--- config.mk ---
export PLATFORM = ihp-sg13g2
export DESIGN_NAME = lsu_mem_master
export DESIGN_NICKNAME = d
export VERILOG_FILES = /design/src/rtl/lsu_mem_master.sv
export SDC_FILE = /design/constraint.sdc
export NUM_CORES = 1
export LEC_CHECK = 0
export ABC_CLOCK_PERIOD_IN_PS = 1550
export BUFFER_PORTS_ARGS = -buffer_cell sg13g2_buf_4
export CORE_MARGIN = 18
export CORE_UTILIZATION = 53
export DETAILED_ROUTE_END_ITERATION = 10
export HOLD_SLACK_MARGIN = 0.02
export PLACE_DENSITY = 0.82
export SETUP_SLACK_MARGIN = 0.3
export SLEW_MARGIN = 5
export SYNTH_ARGS = -nofsm -noshare
export SYNTH_HDL_FRONTEND = slang
export SYNTH_SLANG_ARGS = --single-unit
--- constraint.sdc ---
create_clock -name clk -period 1.55 [get_ports clk]
set_input_delay 0.2325 -clock clk [delete_from_list [all_inputs] [get_ports clk]]
set_output_delay 0.2325 -clock clk [all_outputs]
set_load 0.05 [all_outputs]
--- src/rtl/lsu_mem_master.sv ---
// Load/store initiator for a word-wide data memory with a single write enable.
// Accepts one RV32I load/store at a time. Loads are byte/half extracted and
// extended. SB/SH are read-modify-write because the memory has no byte enables.
// Misaligned, out-of-range and illegal-funct3 requests return an error response
// without touching memory.
module lsu_mem_master #(
    parameter logic [31:0] MEM_BASE  = 32'h1001_0000,
    parameter int unsigned MEM_BYTES = 4096
) (
    input  logic        clk,
    input  logic        rstn,
    input  logic        req_valid,
    output logic        req_ready,
    input  logic        req_we,
    input  logic [2:0]  req_funct3,
    input  logic [31:0] req_addr,
    input  logic [31:0] req_wdata,
    output logic        rsp_valid,
    output logic [31:0] rsp_rdata,
    output logic        rsp_err,
    output logic [31:0] mem_addr,
    output logic [31:0] mem_wdata,
    output logic        mem_wr_en,
    input  logic [31:0] mem_rdata
);

    localparam logic [2:0] S_IDLE   = 3'd0;
    localparam logic [2:0] S_LOAD   = 3'd1;
    localparam logic [2:0] S_RMW_RD = 3'd2;
    localparam logic [2:0] S_WRITE  = 3'd3;
    localparam logic [2:0] S_RESP   = 3'd4;

    logic [2:0]  state_q, state_d;
    logic [1:0]  off_q, off_d;          // byte offset within the word
    logic [2:0]  funct3_q, funct3_d;
    logic [15:0] wdata_q, wdata_d;      // only the low half is ever merged
    logic [31:0] mem_addr_q, mem_addr_d;
    logic [31:0] mem_wdata_q, mem_wdata_d;
    logic [31:0] rsp_rdata_q, rsp_rdata_d;
    logic        rsp_err_q, rsp_err_d;

    // Decide whether a request is rejected: bad funct3, misaligned, or outside memory.
    function automatic logic req_error(input logic we, input logic [2:0] f3, input logic [31:0] a);
        logic        bad_f3;
        logic        misal;
        logic [31:0] offset;
        if (we) bad_f3 = f3[2] || (f3[1:0] == 2'b11);
        else    bad_f3 = (f3 == 3'b011) || (f3[2:1] == 2'b11);
        misal  = ((f3[1:0] == 2'b01) && a[0]) ||
                 ((f3[1:0] == 2'b10) && (a[1:0] != 2'b00));
        // Unsigned wrap makes addresses below MEM_BASE look huge, so one compare covers both ends.
        offset = a - MEM_BASE;
        return bad_f3 || misal || (offset >= MEM_BYTES);
    endfunction

    // Little-endian byte/half select followed by sign or zero extension.
    function automatic logic [31:0] load_ext(input logic [31:0] w, input logic [1:0] off, input logic [2:0] f3);
        logic [7:0]  b;
        logic [15:0] h;
        logic [31:0] r;
        b = w[{off, 3'b000} +: 8];
        h = off[1] ? w[31:16] : w[15:0];
        case (f3[1:0])
            2'b00:   r = f3[2] ? {24'h0, b} : {{24{b[7]}}, b};
            2'b01:   r = f3[2] ? {16'h0, h} : {{16{h[15]}}, h};
            default: r = w;
        endcase
        return r;
    endfunction

    // Replace one byte or half lane of the read word with the store data.
    function automatic logic [31:0] merge(input logic [31:0] w, input logic [1:0] off, input logic half,
                                          input logic [15:0] d);
        logic [31:0] r;
        r = w;
        if (!half)       r[{off, 3'b000} +: 8] = d[7:0];
        else if (off[1]) r[31:16] = d;
        else             r[15:0]  = d;
        return r;
    endfunction

    // Next-state and datapath register updates for the request sequencer.
    always_comb begin
        state_d     = state_q;
        off_d       = off_q;
        funct3_d    = funct3_q;
        wdata_d     = wdata_q;
        mem_addr_d  = mem_addr_q;
        mem_wdata_d = mem_wdata_q;
        rsp_rdata_d = rsp_rdata_q;
        rsp_err_d   = rsp_err_q;
        case (state_q)
            S_IDLE: begin
                if (req_valid) begin
                    off_d       = req_addr[1:0];
                    funct3_d    = req_funct3;
                    wdata_d     = req_wdata[15:0];
                    rsp_rdata_d = 32'h0;
                    rsp_err_d   = req_error(req_we, req_funct3, req_addr);
                    if (rsp_err_d) begin
                        state_d = S_RESP;
                    end else begin
                        mem_addr_d = {req_addr[31:2], 2'b00};
                        if (!req_we) begin
                            state_d = S_LOAD;
                        end else if (req_funct3[1:0] == 2'b10) begin
                            mem_wdata_d = req_wdata;
                            state_d     = S_WRITE;
                        end else begin
                            state_d = S_RMW_RD;
                        end
                    end
                end
            end
            S_LOAD: begin
                rsp_rdata_d = load_ext(mem_rdata, off_q, funct3_q);
                state_d     = S_RESP;
            end
            S_RMW_RD: begin
                mem_wdata_d = merge(mem_rdata, off_q, funct3_q[0], wdata_q);
                state_d     = S_WRITE;
            end
            S_WRITE: state_d = S_RESP;
            S_RESP:  state_d = S_IDLE;
            default: state_d = S_IDLE;
        endcase
    end

    // State and captured-request registers; reset aborts any operation in flight.
    always_ff @(posedge clk or negedge rstn) begin
        if (!rstn) begin
            state_q     <= S_IDLE;
            off_q       <= 2'b00;
            funct3_q    <= 3'b000;
            wdata_q     <= 16'h0;
            mem_addr_q  <= 32'h0;
            mem_wdata_q <= 32'h0;
            rsp_rdata_q <= 32'h0;
            rsp_err_q   <= 1'b0;
        end else begin
            state_q     <= state_d;
            off_q       <= off_d;
            funct3_q    <= funct3_d;
            wdata_q     <= wdata_d;
            mem_addr_q  <= mem_addr_d;
            mem_wdata_q <= mem_wdata_d;
            rsp_rdata_q <= rsp_rdata_d;
            rsp_err_q   <= rsp_err_d;
        end
    end

    // Handshake and write enable are state decodes, so reset drops them asynchronously.
    assign req_ready = (state_q == S_IDLE);
    assign rsp_valid = (state_q == S_RESP);
    assign mem_wr_en = (state_q == S_WRITE);
    assign rsp_rdata = rsp_rdata_q;
    assign rsp_err   = rsp_err_q;
    assign mem_addr  = mem_addr_q;
    assign mem_wdata = mem_wdata_q;

endmodule

==> metrics.md, run 1 <==
| Metric | Value |
|---|---|
| Run status | `complete, but fails checks` |
| Failing checks | `fanout limit` |
| WS Path Type | `reg -> reg` |
| Final hold vios | `0` |
| Register area | `around 5800 um^2` |
| Slew margin rel. | `a little under nine tenths` |
| Final instance count without filler cells | `926` |
| Die area | `between 30000 and 40000 um^2` |
| Synth unique cells | `29` |
| Power Dens Cells | `620 nW/um^2` |
| RR Startpoint | `funct3_q[0]` |
| TritonCTS clock tree | `built` |
| Flop2flop setup slack | `between 0.3 and 0.4 ns` |
| Max-fanout violation count | `1` |
| Clock buffer count from CTS | `49` |
| Vias/cell | `~6.7` |
| Total Routed Length | `30200 um` |
| Worst-path fanout max | `8` |
| Vias in the first global route | `about 6100` |
| Initial Util | `a little over half` |
| Via count | `a little over 6000` |
| R2R cell count | `7` |
| Worst Setup Start Kind | `flop` |
| Core area | `about 20000 um^2` |
| Hold EP | `wdata_q[5]` |
| Hold_sp | `req_wdata[5]` |
| Fill count | `between 700 and 800` |
| Flop and latch count out of synthesis | `approximately 120` |
| Crit path required time | `1.78 ns` |
| RSZ-0062 raised after global routing | `true` |
| Syn. warnings | `1` |
| Nets | `roughly 1000` |
| Multi-input gate area | `between 4000 and 5000 um^2` |
| Top Ports | `between 200 and 250` |
| Largest buffer count on any clock path | `3` |
| Mapped Cells | `626` |
| Hold Buf Count CTS | `0` |
| DRT iter0 DRCs | `565` |
| Die height | `180 um` |
| Max VDD drop | `about 12 mV` |
| Root buf cell | `buf_8` |
| Ant. Diodes | `0` |
| Max_cap viols | `0` |
| Worst path arrival time | `1.42 ns` |
| GRT Overall Usage | `about an eighth` |
| Leakage | `about 430 nW` |
| Clock slew at reported path FFs | `0.02 ns` |
| Slew @ Worst Pin | `0.356 ns` |
| Cell Area, Synth | `11000 um^2` |
| DR DRC count | `0` |
| Well Taps | `0` |
| Clock sinks | `119` |
| Share of cells above drive strength 1 | `31.7%` |
| RR Endpoint | `rsp_rdata[0]` |
| Gpl congestion | `0.585` |
| Synth-to-layout area growth | `44.2%` |
| Global-route wire length before repair | `around 44000 um` |
| Depth of the CTS H-tree | `5` |
| Skew-Pair Late Insertion Delay | `between 0.3 and 0.4 ns` |
| ANT nets after route | `0` |
| I/O Buffers | `200` |
| Seq/Total Area, Yosys | `a little over half` |
| Setup TNS | `0 ns` |
| Total gr overflow | `0` |
| FP Rows | `37` |
| Slew Viols, Final | `0` |
| Hold Slack | `approximately 0.064 ns` |
| Min cycle time layout | `1.19 ns` |
| Hold WC Path Type | `in -> reg` |
| Kind of end point of the critical path | `flop` |
| TritonRoute pass-1 iters | `5` |
| Largest net degree at the start of global routing | `17` |
| Clock skew | `0.0106 ns` |
| Wire length per cell after detailed routing | `32.6 um` |
| Setup violators final | `0` |
| Fin crit share | `76.8%` |
| Post-Place Cells | `~860` |
| Min-Delay Path Depth | `2` |
| Post-route setup slack | `between 0.3 and 0.4 ns` |
| Initial antenna violation count | `0` |
| Die width | `roughly 180 um` |
| Achievable frequency | `between 800 and 900 MHz` |
| Avg Inst Size Synth | `17.5 um^2` |
| Hpwl dp | `24000 um` |
| Pre-CTS WS | `roughly 0.050 ns` |
-- logic make-up (layout without fill, tap and decap cells) --
kind of cell,after synthesis,in the layout,synth area share [%]
mux,50,50,8.45
buf+inv,65,364,4.93
flops,119,119,53.2
other cells,1,2,0.0662
compound gates,164,164,15.3
simple gates,227,227,18.1
-- final cells by class --
type	instances	share of cell area (%)
multi-input combinational	441	29.2
inverter	6	0.207
timing repair buffer	300	23.8
sequential	119	36.9
clock buffer	49	9.51
clock inverter	9	0.310
tie	2	0.0918
-- worst max-delay path by stage --
stage | start | end | slack [ns] | cells past startpoint
after floorplan | req_addr[29] | mem_addr[10] | 0.24 | 7
after detailed placement | req_addr[29] | mem_addr[17] | 0.05 | 8
after global placement | req_addr[29] | mem_addr[20] | 0.1 | 8
after global routing | funct3_q[0] | rsp_rdata[0] | 0.30 | 7
final | funct3_q[0] | rsp_rdata[0] | 0.36 | 7
after CTS | off_q[1] | mem_wdata[19] | 0.30 | 5
-- synthesized netlist by cell type (all sizes together) --
library cell  count  area [um^2]
nand3b            2         25.4
buf              59          508
tielo             1         7.26
a22oi            80          868
a21oi            11         99.8
or4               1         14.5
nor2b            14          127
inv               6         32.7
nor2              9         68.9
nor4              6         76.2
mux4              1         38.1
and4              1         14.5
or2               5         45.4
o21ai            59          535
nand2            77          562
a21o             14          178
and2             43          390
nor3              3         27.2
nand4            17          185
nand3            42          381
nand2b            7         63.5
dfrbpq          119         5830
mux2             49          889
-- stage by stage --
stage          power (mW)  util [%]  instance area [um^2]
2_1_floorplan        5.00         -                 11000
3_3_place_gp         5.44      70.5                 14100
3_5_place_dp         5.48      70.5                 14100
4_1_cts              9.77      78.3                 15700
5_1_grt              10.1      78.8                 15800
6_report             9.80      78.8                 15800
-- registers in the layout, indices dropped and copies added (netlist names) --
name       flops
wdata_q       16
mem_addr      30
off_q          2
mem_wdata     32
state_q        3
rsp_err        1
rsp_rdata     32
funct3_q       3
-- placed cells by master (no fill, tap or decap), types with 2 or more instances in the layout --
| cell type | Yosys | routed |
|---|---|---|
| a21o_1 | 14 | 14 |
| a21oi_1 | 11 | 11 |
| a22oi_1 | 80 | 80 |
| and2_1 | 43 | 42 |
| buf_1 | 47 | 67 |
| buf_16 | 1 | 16 |
| buf_2 | 7 | 25 |
| buf_4 | 4 | 204 |
| buf_8 | 0 | 37 |
| dfrbpq_1 | 119 | 116 |
| dfrbpq_2 | 0 | 3 |
| inv_1 | 6 | 15 |
| mux2_1 | 49 | 49 |
| nand2_1 | 76 | 75 |
| nand2_2 | 1 | 2 |
| nand2b_1 | 7 | 7 |
| nand3_1 | 42 | 42 |
| nand3b_1 | 2 | 2 |
| nand4_1 | 17 | 17 |
| nor2_1 | 8 | 7 |
| nor2_2 | 1 | 2 |
| nor2b_1 | 14 | 12 |
| nor2b_2 | 0 | 2 |
| nor3_1 | 3 | 3 |
| nor4_1 | 5 | 5 |
| o21ai_1 | 59 | 59 |
| or2_1 | 5 | 4 |
| tielo | 1 | 2 |
-- critical path: stages (launching register included) --
cell and delay (ns):
dfrbpq_1 0.24, nand2b_1 0.14, buf_2 0.15, buf_2 0.14
nand3_1 0.12, o21ai_1 0.09, a22oi_1 0.10, o21ai_1 0.10
-- metal layers --
layer,global-route usage (%),vias up,routed length [um]
Metal1,-,2952,-
Metal4,0.308,12,2000
Metal5,0,-,92
Metal2,30.7,2842,14900
Metal3,19.2,352,13200
-- power breakdown --
part	switching, mW	internal [mW]	total (mW)
logic	0.624	0.504	1.13
clock network	1.23	3.07	4.30
registers	0.103	4.27	4.37
total	1.96	7.84	9.80
-- timing repair --
action / in CTS / in global routing
pin swaps: 0 / 2
gates resized for setup: 5 / 21
setup buffers: 0 / 5
setup endpoints to repair: 15 / 62
(Power assumes the default switching activity.)
==> run 2: changes to the inputs <==
--- a/config.mk
+++ b/config.mk
@@ -5,7 +5,7 @@
 export SDC_FILE = /design/constraint.sdc
 export NUM_CORES = 1
 export LEC_CHECK = 0
-export ABC_CLOCK_PERIOD_IN_PS = 1550
+export ABC_CLOCK_PERIOD_IN_PS = 1100
 export BUFFER_PORTS_ARGS = -buffer_cell sg13g2_buf_4
 export CORE_MARGIN = 18
 export CORE_UTILIZATION = 53
==> constraint.sdc (replaced) <==
create_clock -name clk -period 1.1 [get_ports clk]
set_input_delay 0.165 -clock clk [delete_from_list [all_inputs] [get_ports clk]]
set_output_delay 0.165 -clock clk [all_outputs]
set_load 0.05 [all_outputs]
==> metrics.md, run 2 <==
| Metric | Value |
|---|---|
| Run status | `aborted with a tool error` |
| Fail Step | `global routing` |
| Err | `[ERROR DPL-0038] Utilization greater than 100%, impossible to legalize` |
| Placed Area | `14900 um^2` |
| Cell Area, Synth | `between 10000 and 15000 um^2` |
| Syn. warnings | `1` |
| Seq/Total Area, Yosys | `a little over half` |
| Largest net degree at the start of global routing | `17` |
| Hpwl dp | `24300 um` |
| Die width | `180 um` |
| Most used standard cell by instance count after synthesis | `dfrbpq_1` |
| Synth unique cells | `29` |
| Top post-synthesis cells by area | `dfrbpq_1, mux2_1, a22oi_1` |
| Clock buffer count from CTS | `49` |
| Gpl congestion | `about 0.55` |
| Initial Util | `approximately 55%` |
| Most frequent cells after synthesis | `dfrbpq_1, a22oi_1, nand2_1` |
| Depth of the CTS H-tree | `5` |
| Die height | `180 um` |
| I/O Buffers | `200` |
| Mapped Cells | `626` |
| Synth Flop Type | `dfrbpq_1` |
| Top Ports | `just over 200` |
| Cell accounting for the most synthesized area | `dfrbpq_1` |
| Flop and latch count out of synthesis | `around 120` |
| Clock sinks | `about 120` |
| WEP type | `register input` |
| Grt repair worst endpoint | `mem_wdata[20]$_DFFE_PN0P_/D` |
| FP Rows | `37` |
| Root buf cell | `buf_8` |
| Largest buffer count on any clock path | `3` |
| Share of the synthesized area in the top cell type | `a little over half` |
| Avg Inst Size Synth | `17.5 um^2` |
## run 2: cell counts after synthesis
Identical to the previous run, type by type.
## run 2: through the flow
step	hold WS [ns]	setup slack (ns)	instances
after floorplan	0.262	-0.138	627
after CTS	0.0254	0.00228	1096
after detailed placement	0.269	-0.250	906
after global placement	0.268	-0.225	905
## run 2: logic make-up after synthesis
logic type,Yosys count,share of synthesized area (%)
AOI/OAI and AO/OA,164,15.3
buffers and inverters,65,4.93
DFF,119,53.2
muxes,50,8.45
other,1,0.0662
and+or+nand+nor,227,18.1
## run 2: what timing repair did
| item | 4_1_cts |
|---|---|
| pin swaps | 87 |
| endpoints found under the setup margin | 214 |
| hold buffers | 29 |
| setup buffers | 103 |
| endpoints found under the hold margin | 30 |
| gates resized for setup | 308 |
==> run 3: changes to the inputs <==
--- a/config.mk
+++ b/config.mk
@@ -8,11 +8,9 @@
 export ABC_CLOCK_PERIOD_IN_PS = 1100
 export BUFFER_PORTS_ARGS = -buffer_cell sg13g2_buf_4
 export CORE_MARGIN = 18
-export CORE_UTILIZATION = 53
+export CORE_UTILIZATION = 40
 export DETAILED_ROUTE_END_ITERATION = 10
-export HOLD_SLACK_MARGIN = 0.02
-export PLACE_DENSITY = 0.82
-export SETUP_SLACK_MARGIN = 0.3
+export PLACE_DENSITY_LB_ADDON = 0.15
 export SLEW_MARGIN = 5
 export SYNTH_ARGS = -nofsm -noshare
 export SYNTH_HDL_FRONTEND = slang
==> metrics.md, run 3 (synthesized netlist as in run 1, its figures left out) <==
| Metric | Value |
|---|---|
| Run status | `complete, but fails checks` |
| Failing checks | `fanout limit` |
| Wl on Metal2 | `~16000 um` |
| RSZ-0062 raised after global routing | `true` |
| Min cycle time layout | `approximately 1.1 ns` |
| Flop2flop setup slack | `approximately 0.01 ns` |
| Leakage | `778 nW` |
| Hold Slack | `0.0268 ns` |
| Via count | `approximately 6200` |
| ANT nets after route | `0` |
| Hold WC Path Type | `in -> reg` |
| Placed Area | `~15000 um^2` |
| Final instance area | `17300 um^2` |
| Slew @ Worst Pin | `approximately 0.22 ns` |
| Die area | `between 40000 and 50000 um^2` |
| Slew Viols, Final | `0` |
| Metal3 WL | `approximately 15000 um` |
| TritonCTS clock tree | `built` |
| Max incr delay on CP | `between 0.15 and 0.2 ns` |
| Setup violators final | `0` |
| Pre-CTS WS | `-0.254 ns` |
| Initial Util | `roughly 41%` |
| DR DRC count | `0` |
| Slew margin rel. | `between 90% and 100%` |
| Commonest non-fill, non-tap cell in the layout | `buf_4` |
| Buffers & Inverters on Critical Path | `2` |
| Fin crit share | `approximately 100%` |
| Crit path required time | `between 0.9 and 1 ns` |
| TritonRoute pass-1 iters | `4` |
| Largest net degree at the start of global routing | `17` |
| DRT iter0 DRCs | `340` |
| Initial antenna violation count | `0` |
| Skew-Pair Late Insertion Delay | `0.37 ns` |
| Vias/cell | `slightly above 6` |
| Worst Setup Start Kind | `flop` |
| Core area | `between 20000 and 30000 um^2` |
| Nets | `1097` |
| Global-route wire length before repair | `47800 um` |
| Worst path arrival time | `roughly 0.93 ns` |
| Hpwl dp | `between 20000 and 30000 um` |
| Die height | `slightly above 200 um` |
| Kind of end point of the critical path | `primary output` |
| Max_cap viols | `0` |
| Total gr overflow | `0` |
| Max-fanout violation count | `1` |
| Max VDD drop | `between 9 and 10 mV` |
| Wire length on Metal4 | `around 1200 um` |
| Well Taps | `0` |
| Fill count | `approximately 1300` |
| Clock buffer count from CTS | `49` |
| Crit-path cells | `or2_1 > buf_2 > nor2_2 > buf_8` |
| Clock skew | `0.00904 ns` |
| Vias in the first global route | `around 6500` |
| Tot Pwr | `14.0 mW` |
| Wire length per cell after detailed routing | `~32 um` |
| Total Routed Length | `around 32000 um` |
| Final hold vios | `0` |
| Depth of the CTS H-tree | `5` |
| Die width | `202 um` |
| Share of cells above drive strength 1 | `a little under two fifths` |
| Largest buffer count on any clock path | `3` |
| Top delay family on crit path | `flip-flops` |
| Synth-to-layout area growth | `58.0%` |
| Gpl congestion | `a little under 0.6` |
| GRT Overall Usage | `10.3%` |
| Clock slew at reported path FFs | `0.02 ns` |
| Most frequent cells in the layout | `buf_4, dfrbpq_1, a22oi_1, buf_1, o21ai_1` |
| WS Path Type | `reg -> out` |
| FP Rows | `43` |
| Util after Layout | `64.6%` |
| Ant. Diodes | `0` |
| Top sig layer | `Metal4` |
| Top Ports | `203` |
| I/O Buffers | `200` |
| Power Dens Cells | `810 nW/um^2` |
| Achievable frequency | `910 MHz` |
| Slowest CP cell | `dfrbpq_2` |
| Clock sinks | `between 100 and 150` |
| Worst-path fanout max | `5` |
| Post-route setup slack | `0.000613 ns` |
| Root buf cell | `buf_8` |
-- run 3: report_power, final --
group | internal [mW] | switching (mW) | total [mW]
Sequential | 6.02 | 0.134 | 6.15
Clock | 4.33 | 1.72 | 6.04
Combinational | 0.912 | 0.923 | 1.83
-- run 3: what timing repair did --
| item | CTS | global route |
|---|---|---|
| pin swaps | 1 | 9 |
| resized for setup | 11 | 65 |
| endpoints found under the setup margin | 32 | 102 |
| setup buffers | 10 | 12 |
| hold buffers | 26 | 1 |
| hold endpoints to repair | 27 | 1 |
-- run 3: layout make-up --
class,count,area (um^2),share of cell area [%]
clock inverters,9,49.0,0.283
repair buffers,375,5150,29.7
multi-input cells,441,4740,27.3
tie cells,2,14.5,0.0837
clock buffers,49,1500,8.68
flip-flops and latches,119,5840,33.7
inverters,6,32.7,0.188
-- run 3: stage by stage --
stage	cells	TNS (ns)
final	1001	0
after global routing	1001	-0.952
after CTS	988	0
after detailed placement	895	-13.45
after global placement	894	-12.14
after floorplan	627	-3.90
-- run 3: final timing paths --
kind | from | to | depth (start not counted)
worst max-delay path | state_q[0] | req_ready | 4
worst min-delay path | req_wdata[31] | mem_wdata[31] | 3
worst max register to register | state_q[0] | rsp_rdata[21] | 8
worst min register to register | mem_addr[27] | mem_addr[27] | 1
max in group asynchronous | rstn | rsp_rdata[6] | 4
min in group asynchronous | rstn | mem_addr[12] | 2
-- run 3: metal layers --
| layer | track usage, % | vias up |
|---|---|---|
| Metal3 | 17.1 | 204 |
| Metal2 | 25.1 | 2923 |
| Metal1 | - | 3101 |
| Metal5 | 0 | - |
| Metal4 | 0.0760 | 0 |
-- run 3: worst min-delay path: stages --
cell,delay [ns]
buf_4,0.06
nand3_1,0.04
nand4_1,0.09
==> run 4: changes to the inputs <==
--- a/config.mk
+++ b/config.mk
@@ -5,10 +5,11 @@
 export SDC_FILE = /design/constraint.sdc
 export NUM_CORES = 1
 export LEC_CHECK = 0
-export ABC_CLOCK_PERIOD_IN_PS = 1100
+export ABC_CLOCK_PERIOD_IN_PS = 1300
 export BUFFER_PORTS_ARGS = -buffer_cell sg13g2_buf_4
 export CORE_MARGIN = 18
 export CORE_UTILIZATION = 40
+export CTS_CLUSTER_DIAMETER = 30
 export DETAILED_ROUTE_END_ITERATION = 10
 export PLACE_DENSITY_LB_ADDON = 0.15
 export SLEW_MARGIN = 5
==> constraint.sdc (replaced) <==
create_clock -name clk -period 1.3 [get_ports clk]
set_input_delay 0.195 -clock clk [delete_from_list [all_inputs] [get_ports clk]]
set_output_delay 0.195 -clock clk [all_outputs]
set_load 0.05 [all_outputs]
==> metrics.md, run 4 (synthesized netlist as in run 1, its figures left out) <==
| Metric | Value |
|---|---|
| Final instance count without filler cells | `approximately 950` |
| Clock buffer count from CTS | `49` |
| Util after Layout | `between 60% and 70%` |
| Leakage | `around 830 nW` |
| Global-route wire length before repair | `~46000 um` |
| Fin crit share | `between 90% and 100%` |
| Worst Setup Start Kind | `flop` |
| Core area | `about 27000 um^2` |
| Slowest CP cell | `dfrbpq_1` |
| Slew Viols, Final | `0` |
| Run status | `complete, but fails checks` |
| RR Endpoint | `mem_wdata[5]` |
| Hold WC Path Type | `in -> reg` |
| Depth of the CTS H-tree | `5` |
| DR DRC count | `0` |
| I/O Buffers | `200` |
| GRT Overall Usage | `between 10% and 20%` |
| Crit-path cells | `or2_2 > nor2_1 > buf_4` |
| R2R cell count | `6` |
| Largest buffer count on any clock path | `3` |
| Ant. Diodes | `0` |
| ANT nets after route | `0` |
| RSZ-0062 raised after global routing | `false` |
| Slew @ Worst Pin | `roughly 0.29 ns` |
| Share of cells above drive strength 1 | `31.7%` |
| Power Dens Cells | `roughly 720 nW/um^2` |
| Total Routed Length | `between 30000 and 40000 um` |
| Die width | `roughly 200 um` |
| Well Taps | `0` |
| Worst-path fanout max | `6` |
| Max_cap viols | `0` |
| Min cycle time layout | `about 1.2 ns` |
| Max VDD drop | `17.6 mV` |
| Metal3 WL | `around 14000 um` |
| Max incr delay on CP | `between 0.2 and 0.25 ns` |
| Most frequent cells in the layout | `buf_4, dfrbpq_1, a22oi_1, nand2_1, buf_1` |
| TritonRoute pass-1 iters | `4` |
| Failing checks | `fanout limit` |
| Placed Area | `14300 um^2` |
| Die area | `40600 um^2` |
| Vias/cell | `~6.2` |
| Kind of end point of the critical path | `primary output` |
| Setup violators final | `0` |
| Flop2flop setup slack | `roughly 0.1 ns` |
| Synth-to-layout area growth | `47.4%` |
| Crit path required time | `roughly 1.1 ns` |
| Vias in the first global route | `slightly above 6000` |
| TritonCTS clock tree | `built` |
| Min-Delay Path Depth | `2` |
| Wire length on Metal4 | `slightly below 900 um` |
| Nets | `approximately 1000` |
| Achievable frequency | `around 830 MHz` |
| WS Path Type | `reg -> out` |
| DRT iter0 DRCs | `about 370` |
| Largest net degree at the start of global routing | `17` |
| Hold_sp | `req_wdata[7]` |
| Hpwl dp | `25200 um` |
| Max-fanout violation count | `1` |
| RR Startpoint | `state_q[2]` |
| Initial antenna violation count | `0` |
| Worst path arrival time | `~1 ns` |
| Clock skew | `about 0.0076 ns` |
| Gpl congestion | `around 0.6` |
| Commonest non-fill, non-tap cell in the layout | `buf_4` |
| Hold EP | `wdata_q[7]` |
| Total gr overflow | `0` |
| Skew-Pair Late Insertion Delay | `0.37 ns` |
| Fill count | `1347` |
| Slew margin rel. | `approximately nine tenths` |
| FP Rows | `43` |
| Wire length per cell after detailed routing | `roughly 33 um` |
| Clock slew at reported path FFs | `roughly 0.02 ns` |
| Via count | `around 5900` |
| Setup TNS | `0 ns` |
| Post-Place Cells | `between 800 and 900` |
| Top sig layer | `Metal5` |
| Root buf cell | `buf_8` |
| Wl on Metal2 | `~16000 um` |
| Clock sinks | `approximately 120` |
| Die height | `around 200 um` |
| Final hold vios | `0` |
| Top Ports | `~200` |
| Final instance area | `16200 um^2` |
| Tot Pwr | `11.7 mW` |
| Initial Util | `40.9%` |
run 4: changes by cell type in the layout (fill, tap and decap cells not counted), sizes merged:
cell	before	now
buf	397	358
dlygate4sd3	27	12
run 4: repair_timing:
item	4_1_cts	5_1_grt
setup buffers	0	5
hold buffers	0	12
resized for setup	1	11
hold endpoints to repair	0	12
gates cloned	0	0
pin swaps	0	2
setup endpoints to repair	8	36
run 4: worst max path at each step:
stage                 startpoint             to  cells after the start
global placement    req_addr[29]  mem_wdata[11]                      9
CTS                     off_q[1]  mem_wdata[21]                      5
global route          state_q[2]   mem_wdata[7]                      7
detailed placement  req_addr[29]  mem_wdata[11]                      9
floorplan           req_addr[29]   mem_addr[10]                      7
finish                state_q[2]      req_ready                      3
run 4: cell type report:
cell class | instances | area [um^2] | share of cell area, %
flip-flops and latches | 119 | 5830 | 36.1
repair buffers | 321 | 4110 | 25.4
multi-input cells | 441 | 4620 | 28.6
clock buffers | 49 | 1500 | 9.31
tie cells | 2 | 14.5 | 0.0898
clock inverters | 9 | 49.0 | 0.303
inverters | 6 | 32.7 | 0.202
run 4: stage by stage:
stage               hold slack (ns)  setup slack [ns]
detailed placement            0.269           -0.0929
global placement              0.266           -0.0742
floorplan                     0.279           0.00930
CTS                        0.000606           0.00257
finish                       0.0213            0.0932
global route               0.000360           0.00388
run 4: power by group:
part           internal [mW]  switching, mW
combinational          0.625          0.732
sequential              5.09          0.120
clock                   3.66           1.43
total                   9.38           2.28
run 4: worst max-delay path, delay by kind of cell, from the launching register on:
family	cells	cell delay, ns
AND/OR/NAND/NOR	2	0.28
flip-flops	1	0.23
buffers and inverters	1	0.14
run 4: metal layers:
layer   global-route usage, %  vias up
Metal1                      -     2983
Metal2                   24.7     2708
Metal3                   16.6      167
Metal4                  0.109        6
Metal5                      0        -
